[src/rtl/tl_ul_arb2.sv]
// Two-port TileLink-UL arbiter. It has one registered A stage with round-robin grant and
// per-port outstanding limits. The D path is combinational and routed by source bit 2.
module tl_ul_arb2 #(
  parameter int MAX_OUTSTANDING = 4
) (
  input  logic        clock,
  input  logic        reset,
  // upstream port 0, A channel
  input  logic        in0_a_valid,
  output logic        in0_a_ready,
  input  logic [2:0]  in0_a_opcode,
  input  logic [2:0]  in0_a_param,
  input  logic [2:0]  in0_a_size,
  input  logic [1:0]  in0_a_source,
  input  logic [31:0] in0_a_address,
  input  logic [31:0] in0_a_data,
  input  logic [3:0]  in0_a_mask,
  input  logic        in0_a_corrupt,
  // upstream port 1, A channel
  input  logic        in1_a_valid,
  output logic        in1_a_ready,
  input  logic [2:0]  in1_a_opcode,
  input  logic [2:0]  in1_a_param,
  input  logic [2:0]  in1_a_size,
  input  logic [1:0]  in1_a_source,
  input  logic [31:0] in1_a_address,
  input  logic [31:0] in1_a_data,
  input  logic [3:0]  in1_a_mask,
  input  logic        in1_a_corrupt,
  // downstream A channel
  output logic        out_a_valid,
  input  logic        out_a_ready,
  output logic [2:0]  out_a_opcode,
  output logic [2:0]  out_a_param,
  output logic [2:0]  out_a_size,
  output logic [2:0]  out_a_source,
  output logic [31:0] out_a_address,
  output logic [31:0] out_a_data,
  output logic [3:0]  out_a_mask,
  output logic        out_a_corrupt,
  // downstream D channel
  input  logic        out_d_valid,
  output logic        out_d_ready,
  input  logic [2:0]  out_d_opcode,
  input  logic [2:0]  out_d_size,
  input  logic [2:0]  out_d_source,
  input  logic [31:0] out_d_data,
  input  logic        out_d_denied,
  input  logic        out_d_corrupt,
  // upstream D channels
  output logic        in0_d_valid,
  input  logic        in0_d_ready,
  output logic [2:0]  in0_d_opcode,
  output logic [2:0]  in0_d_size,
  output logic [1:0]  in0_d_source,
  output logic [31:0] in0_d_data,
  output logic        in0_d_denied,
  output logic        in0_d_corrupt,
  output logic        in1_d_valid,
  input  logic        in1_d_ready,
  output logic [2:0]  in1_d_opcode,
  output logic [2:0]  in1_d_size,
  output logic [1:0]  in1_d_source,
  output logic [31:0] in1_d_data,
  output logic        in1_d_denied,
  output logic        in1_d_corrupt,
  output logic        d_unexpected
);

  localparam logic [2:0] LP_MAX = 3'(MAX_OUTSTANDING);

  logic        r_aValid;
  logic [2:0]  r_aOpcode;
  logic [2:0]  r_aParam;
  logic [2:0]  r_aSize;
  logic [2:0]  r_aSource;
  logic [31:0] r_aAddress;
  logic [31:0] r_aData;
  logic [3:0]  r_aMask;
  logic        r_aCorrupt;
  logic [2:0]  r_count [2];
  logic        r_last;
  logic        r_dUnexpected;

  logic [1:0]  w_valid;
  logic [1:0]  w_elig;
  logic [1:0]  w_grant;
  logic [1:0]  w_acc;
  logic [1:0]  w_dFire;
  logic        w_canLoad;
  logic        w_dSel;

  assign w_valid   = {in1_a_valid, in0_a_valid};
  assign w_elig[0] = w_valid[0] && (r_count[0] < LP_MAX);
  assign w_elig[1] = w_valid[1] && (r_count[1] < LP_MAX);

  // On a tie the port that did not win last time is granted.
  assign w_grant[0] = w_elig[0] && (!w_elig[1] || r_last);
  assign w_grant[1] = w_elig[1] && (!w_elig[0] || !r_last);

  assign w_canLoad   = !r_aValid || out_a_ready;
  assign w_acc       = (w_canLoad && !reset) ? w_grant : 2'b00;
  assign in0_a_ready = w_acc[0];
  assign in1_a_ready = w_acc[1];

  // The payload fields load only on an accept, so a stalled beat never changes.
  always_ff @(posedge clock) begin
    if (reset) begin
      r_aValid <= 1'b0;
    end else if (w_canLoad) begin
      r_aValid <= |w_acc;
      if (w_acc[1]) begin
        r_aOpcode  <= in1_a_opcode;
        r_aParam   <= in1_a_param;
        r_aSize    <= in1_a_size;
        r_aSource  <= {1'b1, in1_a_source};
        r_aAddress <= in1_a_address;
        r_aData    <= in1_a_data;
        r_aMask    <= in1_a_mask;
        r_aCorrupt <= in1_a_corrupt;
      end else if (w_acc[0]) begin
        r_aOpcode  <= in0_a_opcode;
        r_aParam   <= in0_a_param;
        r_aSize    <= in0_a_size;
        r_aSource  <= {1'b0, in0_a_source};
        r_aAddress <= in0_a_address;
        r_aData    <= in0_a_data;
        r_aMask    <= in0_a_mask;
        r_aCorrupt <= in0_a_corrupt;
      end
    end
  end

  always_ff @(posedge clock) begin
    if (reset) begin
      r_last <= 1'b1;
    end else if (|w_acc) begin
      r_last <= w_acc[1];
    end
  end

  assign out_a_valid   = r_aValid;
  assign out_a_opcode  = r_aOpcode;
  assign out_a_param   = r_aParam;
  assign out_a_size    = r_aSize;
  assign out_a_source  = r_aSource;
  assign out_a_address = r_aAddress;
  assign out_a_data    = r_aData;
  assign out_a_mask    = r_aMask;
  assign out_a_corrupt = r_aCorrupt;

  assign w_dSel        = out_d_source[2];
  assign in0_d_valid   = out_d_valid && !w_dSel;
  assign in1_d_valid   = out_d_valid && w_dSel;
  assign out_d_ready   = w_dSel ? in1_d_ready : in0_d_ready;
  assign w_dFire[0]    = in0_d_valid && in0_d_ready;
  assign w_dFire[1]    = in1_d_valid && in1_d_ready;

  assign in0_d_opcode  = out_d_opcode;
  assign in0_d_size    = out_d_size;
  assign in0_d_source  = out_d_source[1:0];
  assign in0_d_data    = out_d_data;
  assign in0_d_denied  = out_d_denied;
  assign in0_d_corrupt = out_d_corrupt;
  assign in1_d_opcode  = out_d_opcode;
  assign in1_d_size    = out_d_size;
  assign in1_d_source  = out_d_source[1:0];
  assign in1_d_data    = out_d_data;
  assign in1_d_denied  = out_d_denied;
  assign in1_d_corrupt = out_d_corrupt;

  // A response with nothing outstanding flags an error and leaves the count at zero.
  always_ff @(posedge clock) begin
    if (reset) begin
      r_count[0]    <= '0;
      r_count[1]    <= '0;
      r_dUnexpected <= 1'b0;
    end else begin
      for (int i = 0; i < 2; i++) begin
        if (w_acc[i] && !w_dFire[i]) begin
          r_count[i] <= r_count[i] + 3'd1;
        end else if (w_dFire[i] && !w_acc[i] && (r_count[i] != 3'd0)) begin
          r_count[i] <= r_count[i] - 3'd1;
        end
        if (w_dFire[i] && (r_count[i] == 3'd0)) begin
          r_dUnexpected <= 1'b1;
        end
      end
    end
  end

  assign d_unexpected = r_dUnexpected;

endmodule

[config.mk]
export PLATFORM = ihp-sg13g2
export DESIGN_NAME = tl_ul_arb2
export DESIGN_NICKNAME = d
export VERILOG_FILES = /design/src/rtl/tl_ul_arb2.sv
export SDC_FILE = /design/constraint.sdc
export NUM_CORES = 1
export LEC_CHECK = 0
export BUFFER_PORTS_ARGS = -buffer_cell sg13g2_buf_4
export CAP_MARGIN = 15
export CORE_MARGIN = 20
export CORE_UTILIZATION = 40
export DETAILED_ROUTE_END_ITERATION = 8
export GPL_TIMING_DRIVEN = 0
export PLACE_DENSITY_LB_ADDON = 0.05
export SLEW_MARGIN = 20
export SYNTH_ARGS = -nofsm -noshare
export SYNTH_HDL_FRONTEND = slang
export SYNTH_SLANG_ARGS = --single-unit
[constraint.sdc]
create_clock -name clock -period 2.52 [get_ports clock]
set_input_delay 0.126 -clock clock [delete_from_list [all_inputs] [get_ports clock]]
set_output_delay 0.126 -clock clock [all_outputs]
set_load 0.005 [all_outputs]
==> flow_metrics.tcl, run 1 <==
set metrics [dict create \
    status "finished with violations" \
    violations "max-fanout violations" \
    syn_inst 422 \
    hp-start "out_a_ready" \
    path_max_fanout 8 \
    place_congestion 0.660 \
    num-fill-cells 1009 \
    rr_worst_depth 11 \
    fin_crit_ns 2.10 \
    r2r_start "r_count[0][2]" \
    n_tap_cell 0 \
    tightestPinTransition_ns 0.478 \
    p_leak_nw 589 \
    crit_path_start_kind "register" \
    die_area_mm2 0.0372 \
    slew_headroom_pct 80.9 \
    synth_top_area_cell "dfrbpq_1" \
    drive_gt1_share_pct 43.7 \
    synth_xor_area_share_pct 0.155 \
    ys_warn_count 1 \
    core_area_mm2 0.0225 \
    firstDrtPassIters 4 \
    synthMuxAreaShare_pct 31.3 \
    clockBufferDepth 2 \
    skew_ns 0.0158 \
    drc_errors 0 \
    peakVddDrop_mv 2.19 \
    required_ns 2.39 \
    drt-initial-drc-count 109 \
    synth_comb_area_leader "multiplexers" \
    synth_compound_area_share_pct 1.53 \
    port_buffers 340 \
    viasPerCell 4.72 \
    ys_seq_area_share_pct 47.2 \
    grt_pass1_vias 4828 \
    grt_remaining_overflow 0 \
    synth.avg_cell_area_um2 22.1 \
    io-pin-count 383 \
    yosysTopAreaCellShare_pct 47.2 \
    holdPathStages 3 \
    start_util_pct 41.5 \
    synth_area_mm2 0.00935 \
    grt_start_max_net_pins 17 \
    r2r_end "out_a_data[19]" \
    whs_ns 0.0711 \
    wire_per_inst_um 31.3 \
    min_to "out_a_valid" \
    min_period_over_period_pct 83.2 \
    grt_first_pass_wirelength_um 39500 \
    drv_slew 0 \
    wirelength_um 28000 \
    power_density_mw_per_mm2 301 \
    root_buffer "buf_8" \
    num_rows 39 \
    worstSetupPathType "reg -> out" \
    postCtsHoldBufs 1 \
    ys_top_cells_by_area "dfrbpq_1 47%, mux2_1 31%, buf_1 6.5%" \
    cts_setup_buffers 0 \
    area_growth_pct 69.7 \
    fmax_mhz 477 \
    rrSetupSlack_ns 0.47 \
    setup_tns_ns 0 \
    cts_resized 0 \
    cts_made_buffers 17 \
    path_clk_slew_ns 0.03 \
    maxCapViolCount 0 \
    ant_nets 0 \
    end_kind "output pin" \
    die_h_um 193 \
    synth.distinct_cells 34 \
    nets 1101 \
    synthSimpleGateAreaFrac_pct 4.70 \
    hold_violations 0 \
    drv_fanout 1 \
    antenna_found_initial 0 \
    fp.dieW_um 193 \
    num_antenna_cells 0 \
    most-common-layout-cells "341 x buf_4, 159 x mux2_1, 103 x buf_1" \
    setup_viol 0 \
    place_hpwl_um 25100 \
    rsz0062_at_grt "no" \
    vias 4221 \
    critPathArrivalTime_ns 1.97 \
    track_usage_pct 9.93 \
    clk_latency_ns 0.30 \
    cts-htree-levels 4 \
    final_common_cell "buf_4" \
    holdCritPathClass "in -> reg" \
    cts_tree "done" \
    ys_seq_elements 90 \
    cts_num_sinks 90 \
]
-- sequential cells by signal, summed over array words and instances, names as in the netlist, 3 cells and up --
| name | count |
|---|---|
| out_a_address | 32 |
| out_a_data | 32 |
| r_count | 6 |
| out_a_mask | 4 |
| out_a_opcode | 3 |
| out_a_param | 3 |
| out_a_size | 3 |
| out_a_source | 3 |
-- per-layer routing --
metal	GRT usage (%)	wire (um)
Metal2	26.0	16100
Metal3	14.6	11400
Metal4	0.460	471
Metal5	0	0
-- worst max-delay path, stage by stage, from the launching register on --
cell      delay [ns]
dfrbpq_1        0.21
buf_16          0.09
nand3b_1        0.07
nand4_1         0.13
buf_4           0.13
inv_8           0.04
buf_16          0.07
buf_1           0.37
buf_16          0.18
buf_1           0.20
buf_4           0.16
-- how the worst max path moves through the flow --
stage,from,slack (ns),to,cells after the start
2_1_floorplan,r_count[0][2],1.38,out_a_address[31],9
3_3_place_gp,r_count[0][2],1.28,out_a_data[18],9
3_5_place_dp,r_count[0][2],0.45,out_a_data[19],11
4_1_cts,r_count[0][2],0.39,in1_a_ready,10
5_1_grt,r_count[0][2],0.26,in1_a_ready,10
6_report,r_count[0][2],0.42,in1_a_ready,10
-- cell families (layout without fill, tap and decap cells) --
group	Yosys count	after routing
DFF	90	90
other	1	90
AOI/OAI and AO/OA	15	15
and+or+nand+nor	43	43
xor gates and xnor gates	1	1
buffers and inverters	111	494
muxes	161	161
-- power breakdown --
part	switching, W	internal, W	total [W]
registers	0.000103	0.00224	0.00234
logic	0.000318	0.000720	0.00104
clock network	0.000433	0.000957	0.00139
-- cells in the mapped netlist (all sizes together) --
| cell | instances |
|---|---|
| a21oi | 5 |
| a22oi | 4 |
| and2 | 6 |
| and3 | 2 |
| buf | 106 |
| dfrbpq | 90 |
| inv | 5 |
| mux2 | 161 |
| nand2 | 3 |
| nand2b | 2 |
| nand3 | 5 |
| nand3b | 2 |
| nand4 | 2 |
| nor2 | 5 |
| nor2b | 4 |
| nor3 | 7 |
| nor4 | 2 |
| o21ai | 6 |
| or2 | 1 |
| or3 | 2 |
| tiehi | 1 |
| xnor2 | 1 |
-- final cells by class --
cell class / instances / area [um2] / area share [%]
tie: 90 / 653 / 4.12
clock inverter: 6 / 32.7 / 0.206
sequential: 90 / 4410 / 27.8
timing repair buffer: 360 / 5090 / 32.1
multi-input combinational: 220 / 3520 / 22.2
buffer: 106 / 1370 / 8.61
inverter: 5 / 41.7 / 0.263
clock buffer: 17 / 749 / 4.72
-- per-stage QoR --
stage,worst slack [ns],power [W],util (%),cell area (um2),cells
floorplan,1.38,0.00275,-,9990,511
global placement,1.28,0.00337,66.3,14900,851
detailed placement,0.452,0.00341,66.9,15100,870
CTS,0.389,0.00481,70.5,15900,894
global route,0.256,0.00495,70.5,15900,894
finish,0.423,0.00477,70.5,15900,894
Power figures use the tool's default switching activity.
==> run 2, diff against run 1 <==
ABC_AREA = 1   (was default)
clock period = 1.85 ns   (was 2.52 ns; I/O delays follow)
==> run 2 against run 1 <==
  * Largest power group unchanged
  * Highest routed layer is now Metal5
  * Worst setup slack lost 0.35 ns
  * The run still ends with max-fanout violations unresolved
  * First-iteration DRC count grew to 2.6 times the previous value
  * Sequential power grew 50%
  * Critical path type is now in -> reg
==> flow_metrics.tcl, run 2 <==
set metrics [dict create \
    grt_remaining_overflow 0 \
    required_ns 2.03 \
    syn_inst 621 \
    synth_xor_area_share_pct 0.479 \
    final_common_cell "buf_4" \
    synth_ff_type "dfrbpq_1" \
    synth_top_area_cell "dfrbpq_1" \
    maxCapViolCount 0 \
    root_buffer "buf_8" \
    antenna_found_initial 0 \
    yosysTopAreaCellShare_pct 48.5 \
    metal4_length_um 765 \
    tightestPinTransition_ns 0.236 \
    path_max_fanout 8 \
    n_tap_cell 0 \
    min_period_over_period_pct 96.3 \
    synth.avg_cell_area_um2 14.7 \
    cts_tree "done" \
    critPathArrivalTime_ns 1.96 \
    vias 5719 \
    most-common-layout-cells "351 x buf_4, 133 x buf_1, 109 x nand2_1" \
    cts_num_sinks 90 \
    track_usage_pct 11.3 \
    synthSimpleGateAreaFrac_pct 18.6 \
    power_density_mw_per_mm2 442 \
    p_leak_nw 506 \
    num-fill-cells 1014 \
    critPathBufInv 9 \
    synthTopCellsByCount "109 x nand2_1, 100 x buf_1, 90 x dfrbpq_1" \
    status "finished with violations" \
    area_growth_pct 83.6 \
    hold_violations 0 \
    crit_family "buffers and inverters" \
    violations "max-fanout violations" \
    fmax_mhz 562 \
    ys_seq_area_share_pct 48.5 \
    place_ws_ns -0.260 \
    synth.distinct_cells 25 \
    cts_made_buffers 17 \
    die_area_mm2 0.0364 \
    peakVddDrop_mv 11.5 \
    wirelength_um 32000 \
    port_buffers 340 \
    place_hpwl_um 26400 \
    holdPathStages 3 \
    wire_per_inst_um 27.4 \
    die_h_um 191 \
    grt_first_pass_wirelength_um 44600 \
    rr_worst_depth 13 \
    critPathMaxStageDelay_ns 0.39 \
    postPlaceCellArea_mm2 0.0149 \
    path_clk_slew_ns 0.03 \
    nets 1375 \
    place_congestion 0.656 \
    clockBufferDepth 2 \
    synthMuxAreaShare_pct 0 \
    cp_slowest_cell "dlygate4sd3_1" \
    crit_path_frequent_cell "buf_4" \
    grt_start_max_net_pins 17 \
    path_cells "dlygate4sd3_1, buf_4, inv_8, nand2_1, nor2b_2, nand2_2, inv_4, buf_4, nor2_2, buf_8, buf_4, buf_16, nand2_1, o21ai_1, dlygate4sd3_1" \
    metal2Wirelength_um 16600 \
    viasPerCell 4.90 \
    power_w 0.00738 \
    ys_top_cells_by_area "dfrbpq_1 48%, nand2_1 8.7%, a21oi_1 8.6%" \
    slew_headroom_pct 90.6 \
    ant_nets 0 \
    end_kind "register" \
    drv_slew 0 \
    crit_path_start_kind "primary input" \
    io-pin-count 383 \
    firstDrtPassIters 4 \
    cp_num_cells 15 \
    grt_pass1_vias 5758 \
    wl_metal3_um 14600 \
    fin_crit_ns 1.78 \
    setup_viol 0 \
    routed.top_layer "Metal5" \
    yosysMostFrequentCell "nand2_1" \
    worstSetupPathType "in -> reg" \
    drive_gt1_share_pct 34.0 \
    setup_slack_ns 0.0691 \
    drv_fanout 1 \
    drt-initial-drc-count 279 \
    num_rows 39 \
    synth_compound_area_share_pct 16.9 \
    final_area_mm2 0.0167 \
    start_util_pct 41.1 \
    core_area_mm2 0.0221 \
    cts-htree-levels 4 \
    ys_seq_elements 90 \
    clk_latency_ns 0.30 \
    holdCritPathClass "in -> reg" \
    synth_comb_area_leader "simple AND/OR/NAND/NOR gates" \
    num_antenna_cells 0 \
    drc_errors 0 \
    ys_warn_count 1 \
    fp.dieW_um 191 \
    skew_ns 0.0121 \
    synth_area_mm2 0.00910 \
]
==> run 2: changes by cell type after synthesis, sizes merged, moves of 6 or more <==
cell   before  now
a21oi       5   86
and2        6    0
buf       106  120
inv         5   16
mux2      161    0
nand2       3  113
nand3       5   13
nor2        5   89
nor3        7    1
o21ai       6   82
==> run 2: where the power goes <==
part	switching [W]	internal, W	total, W
registers	0.000198	0.00332	0.00352
logic	0.000759	0.00117	0.00193
clock network	0.000624	0.00130	0.00193
total	0.00158	0.00580	0.00738
==> run 2: through the flow <==
stage / utilization (%) / hold WS, ns / std cells / TNS [ns]
finish: 75.4 / 0.0117 / 1168 / 0
global route: 75.4 / 0.000192 / 1168 / -0.0210
CTS: 74.0 / 0.0000280 / 1150 / 0
detailed placement: 67.5 / 0.265 / 1086 / -12.06
global placement: 66.3 / 0.265 / 1050 / 0
floorplan: - / 0.145 / 710 / 0
==> run 2: worst register-to-register path, stage delays in order (launching register included) <==
cell	delay [ns]
dfrbpq_1	0.19
nand2_1	0.06
nand2_1	0.07
nor2b_2	0.08
nand2_2	0.14
inv_4	0.06
buf_4	0.14
nor2_2	0.06
buf_8	0.08
buf_4	0.16
buf_16	0.11
nand2_1	0.03
o21ai_1	0.05
dlygate4sd3_1	0.39
==> run 2: cell type report <==
class	count	area, um2	share of cell area [%]
repair buffers	435	6180	37.0
plain buffers	120	1290	7.72
clock buffers	17	749	4.49
tie cells	90	653	3.91
multi-input cells	394	3270	19.6
inverters	16	120	0.717
flip-flops and latches	90	4410	26.4
clock inverters	6	32.7	0.196
==> run 2: what timing repair did <==
action / in CTS / in global routing
gates resized for setup: 2 / 3
endpoints found under the hold margin: 33 / 13
setup buffers: 0 / 0
setup endpoints to repair: 66 / 16
hold buffers: 41 / 18
==> run 2: worst paths after layout <==
check / start / endpoint / slack [ns]
min reg2reg: out_a_data[6] / out_a_data[6] / 0.29
max: reset / out_a_address[28] / 0.07
min: in0_a_data[13] / out_a_data[13] / 0.01
max reg2reg: out_a_valid / out_a_address[28] / 0.12
==> run 2: kinds of logic (layout without fill, tap and decap cells) <==
group,Yosys count,after routing
compound gates,169,169
xor+xnor,3,3
buf+inv,136,594
flops,90,90
other cells,1,90
simple gates,222,222
==> run 2: per-layer routing <==
| layer | vias to the layer above | track usage (%) |
|---|---|---|
| Metal1 | 3020 | - |
| Metal2 | 2592 | 28.2 |
| Metal3 | 99 | 18.1 |
| Metal4 | 8 | 0.123 |
| Metal5 | - | 0 |
==> run 3, diff against run 2 <==
ABC_AREA = default   (was 1)
CORE_UTILIZATION = 28   (was 40)
==> run 3 against run 2 <==
  * The run still ends with max-fanout violations unresolved
  * Register-to-register slack better by 0.03 ns
  * Critical path depth down 4
  * Non-clock buffer count is 87 lower
  * First-iteration DRC count is 65% lower
  * Clock skew fell by 0.0088 ns
  * Utilization shrank 26 points
  * Power is 12% lower
  * Largest power group unchanged
  * Highest routed layer is now Metal4
==> flow_metrics.tcl, run 3 (synthesized netlist as in run 1, its figures left out) <==
set metrics [dict create \
    status "finished with violations" \
    violations "max-fanout violations" \
    core_area_mm2 0.0324 \
    critPathMaxStageDelay_ns 0.23 \
    drv_slew 0 \
    firstDrtPassIters 4 \
    antenna_found_initial 0 \
    cts_num_sinks 90 \
    area_growth_pct 70.1 \
    ff_latch_area_mm2 0.00441 \
    ant_nets 0 \
    root_buffer "buf_8" \
    setup_tns_ns 0 \
    place_hpwl_um 26700 \
    power_w 0.00651 \
    fin_util_pct 49.1 \
    crit_family "buffers and inverters" \
    num_rows 47 \
    slew_headroom_pct 89.4 \
    wire_per_inst_um 33.2 \
    most-common-layout-cells "343 x buf_4, 159 x mux2_1, 99 x buf_1" \
    die_h_um 223 \
    holdCritPathClass "in -> reg" \
    multi_input_area_mm2 0.00352 \
    skew_ns 0.00331 \
    start_util_pct 28.8 \
    vias 4310 \
    peakVddDrop_mv 9.53 \
    cts_made_buffers 17 \
    grt_remaining_overflow 0 \
    num-fill-cells 1808 \
    wirelength_um 29700 \
    place_congestion 0.717 \
    final_common_cell "buf_4" \
    drive_gt1_share_pct 44.3 \
    nets 1103 \
    crit_path_start_kind "register" \
    fin_crit_ns 1.70 \
    die_area_mm2 0.0496 \
    crit_path_frequent_cell "buf_16" \
    drv_fanout 1 \
    viasPerCell 4.81 \
    path_clk_slew_ns 0.03 \
    drc_errors 0 \
    fp.dieW_um 223 \
    power_density_mw_per_mm2 409 \
    io-pin-count 383 \
    clk_latency_ns 0.30 \
    p_leak_nw 1200 \
    min_period_over_period_pct 92.1 \
    grt_pass1_vias 4870 \
    setup_viol 0 \
    hold_violations 0 \
    worstSetupPathType "reg -> reg" \
    setup_slack_ns 0.145 \
    path_max_fanout 8 \
    path_cells "buf_16, nand3b_1, nand4_1, buf_4, inv_8, buf_16, buf_4, buf_16, buf_1, mux2_1, mux2_1" \
    layoutNonFillerInstCount 896 \
    dp.cells 870 \
    cts_tree "done" \
    critPathBufInv 7 \
    num_antenna_cells 0 \
    grt_first_pass_wirelength_um 40800 \
    maxCapViolCount 0 \
    track_usage_pct 7.83 \
    place_ws_ns -0.217 \
    required_ns 2.03 \
    fmax_mhz 587 \
    clockBufferDepth 2 \
    rsz0062_at_grt "no" \
    grt_start_max_net_pins 17 \
    critPathArrivalTime_ns 1.89 \
    tightestPinTransition_ns 0.266 \
    cp_slowest_cell "mux2_1" \
    port_buffers 340 \
    cts-htree-levels 4 \
    n_tap_cell 0 \
    drt-initial-drc-count 98 \
    end_kind "register" \
]
## run 3: layout make-up
cell class	count	area share (%)
repair buffers	362	32.2
tie cells	90	4.11
clock buffers	17	4.71
clock inverters	6	0.205
plain buffers	106	8.59
multi-input cells	220	22.1
flip-flops and latches	90	27.7
inverters	5	0.262
## run 3: metrics by stage
stage / hold slack, ns / cell area, um2
global placement: 0.256 / 14900
detailed placement: 0.259 / 15100
finish: 0.0548 / 15900
global route: 0.0436 / 15900
CTS: 0.0328 / 15900
floorplan: 0.145 / 9990
## run 3: power by group
group	total (W)	switching [W]	internal, W
clock network	0.00191	0.000610	0.00130
logic	0.00141	0.000433	0.000980
registers	0.00318	0.000136	0.00305
## run 3: path summary, 6_finish.rpt
path                        start              end  slack (ns)  depth (start not counted)
setup / recovery    r_count[0][2]   out_a_data[22]        0.15                         11
hold / removal        out_a_ready      out_a_valid        0.05                          3
setup reg to reg    r_count[0][2]   out_a_data[22]        0.15                         11
hold reg to reg   out_a_source[2]  out_a_source[2]        0.30                          2
## run 3: metal layers
layer	part of all wire [%]	routed length (um)	GRT usage (%)
Metal2	55	16300	19.6
Metal3	44	13000	12.5
Metal4	1.3	400	0
Metal5	0	0	0
## run 3: timing repair
action	CTS	global route
setup buffers	0	2
hold endpoints to repair	3	0
hold buffers	1	0
cloned	0	0
pin swaps	0	1
gates resized for setup	3	5
endpoints found under the setup margin	32	57
## run 3: tightest hold or removal path: cells and delay by family
kind,cells,cell delay (ns)
AO/OA/AOI/OAI,1,0.06
buffers and inverters,1,0.06
AND/OR/NAND/NOR,1,0.11
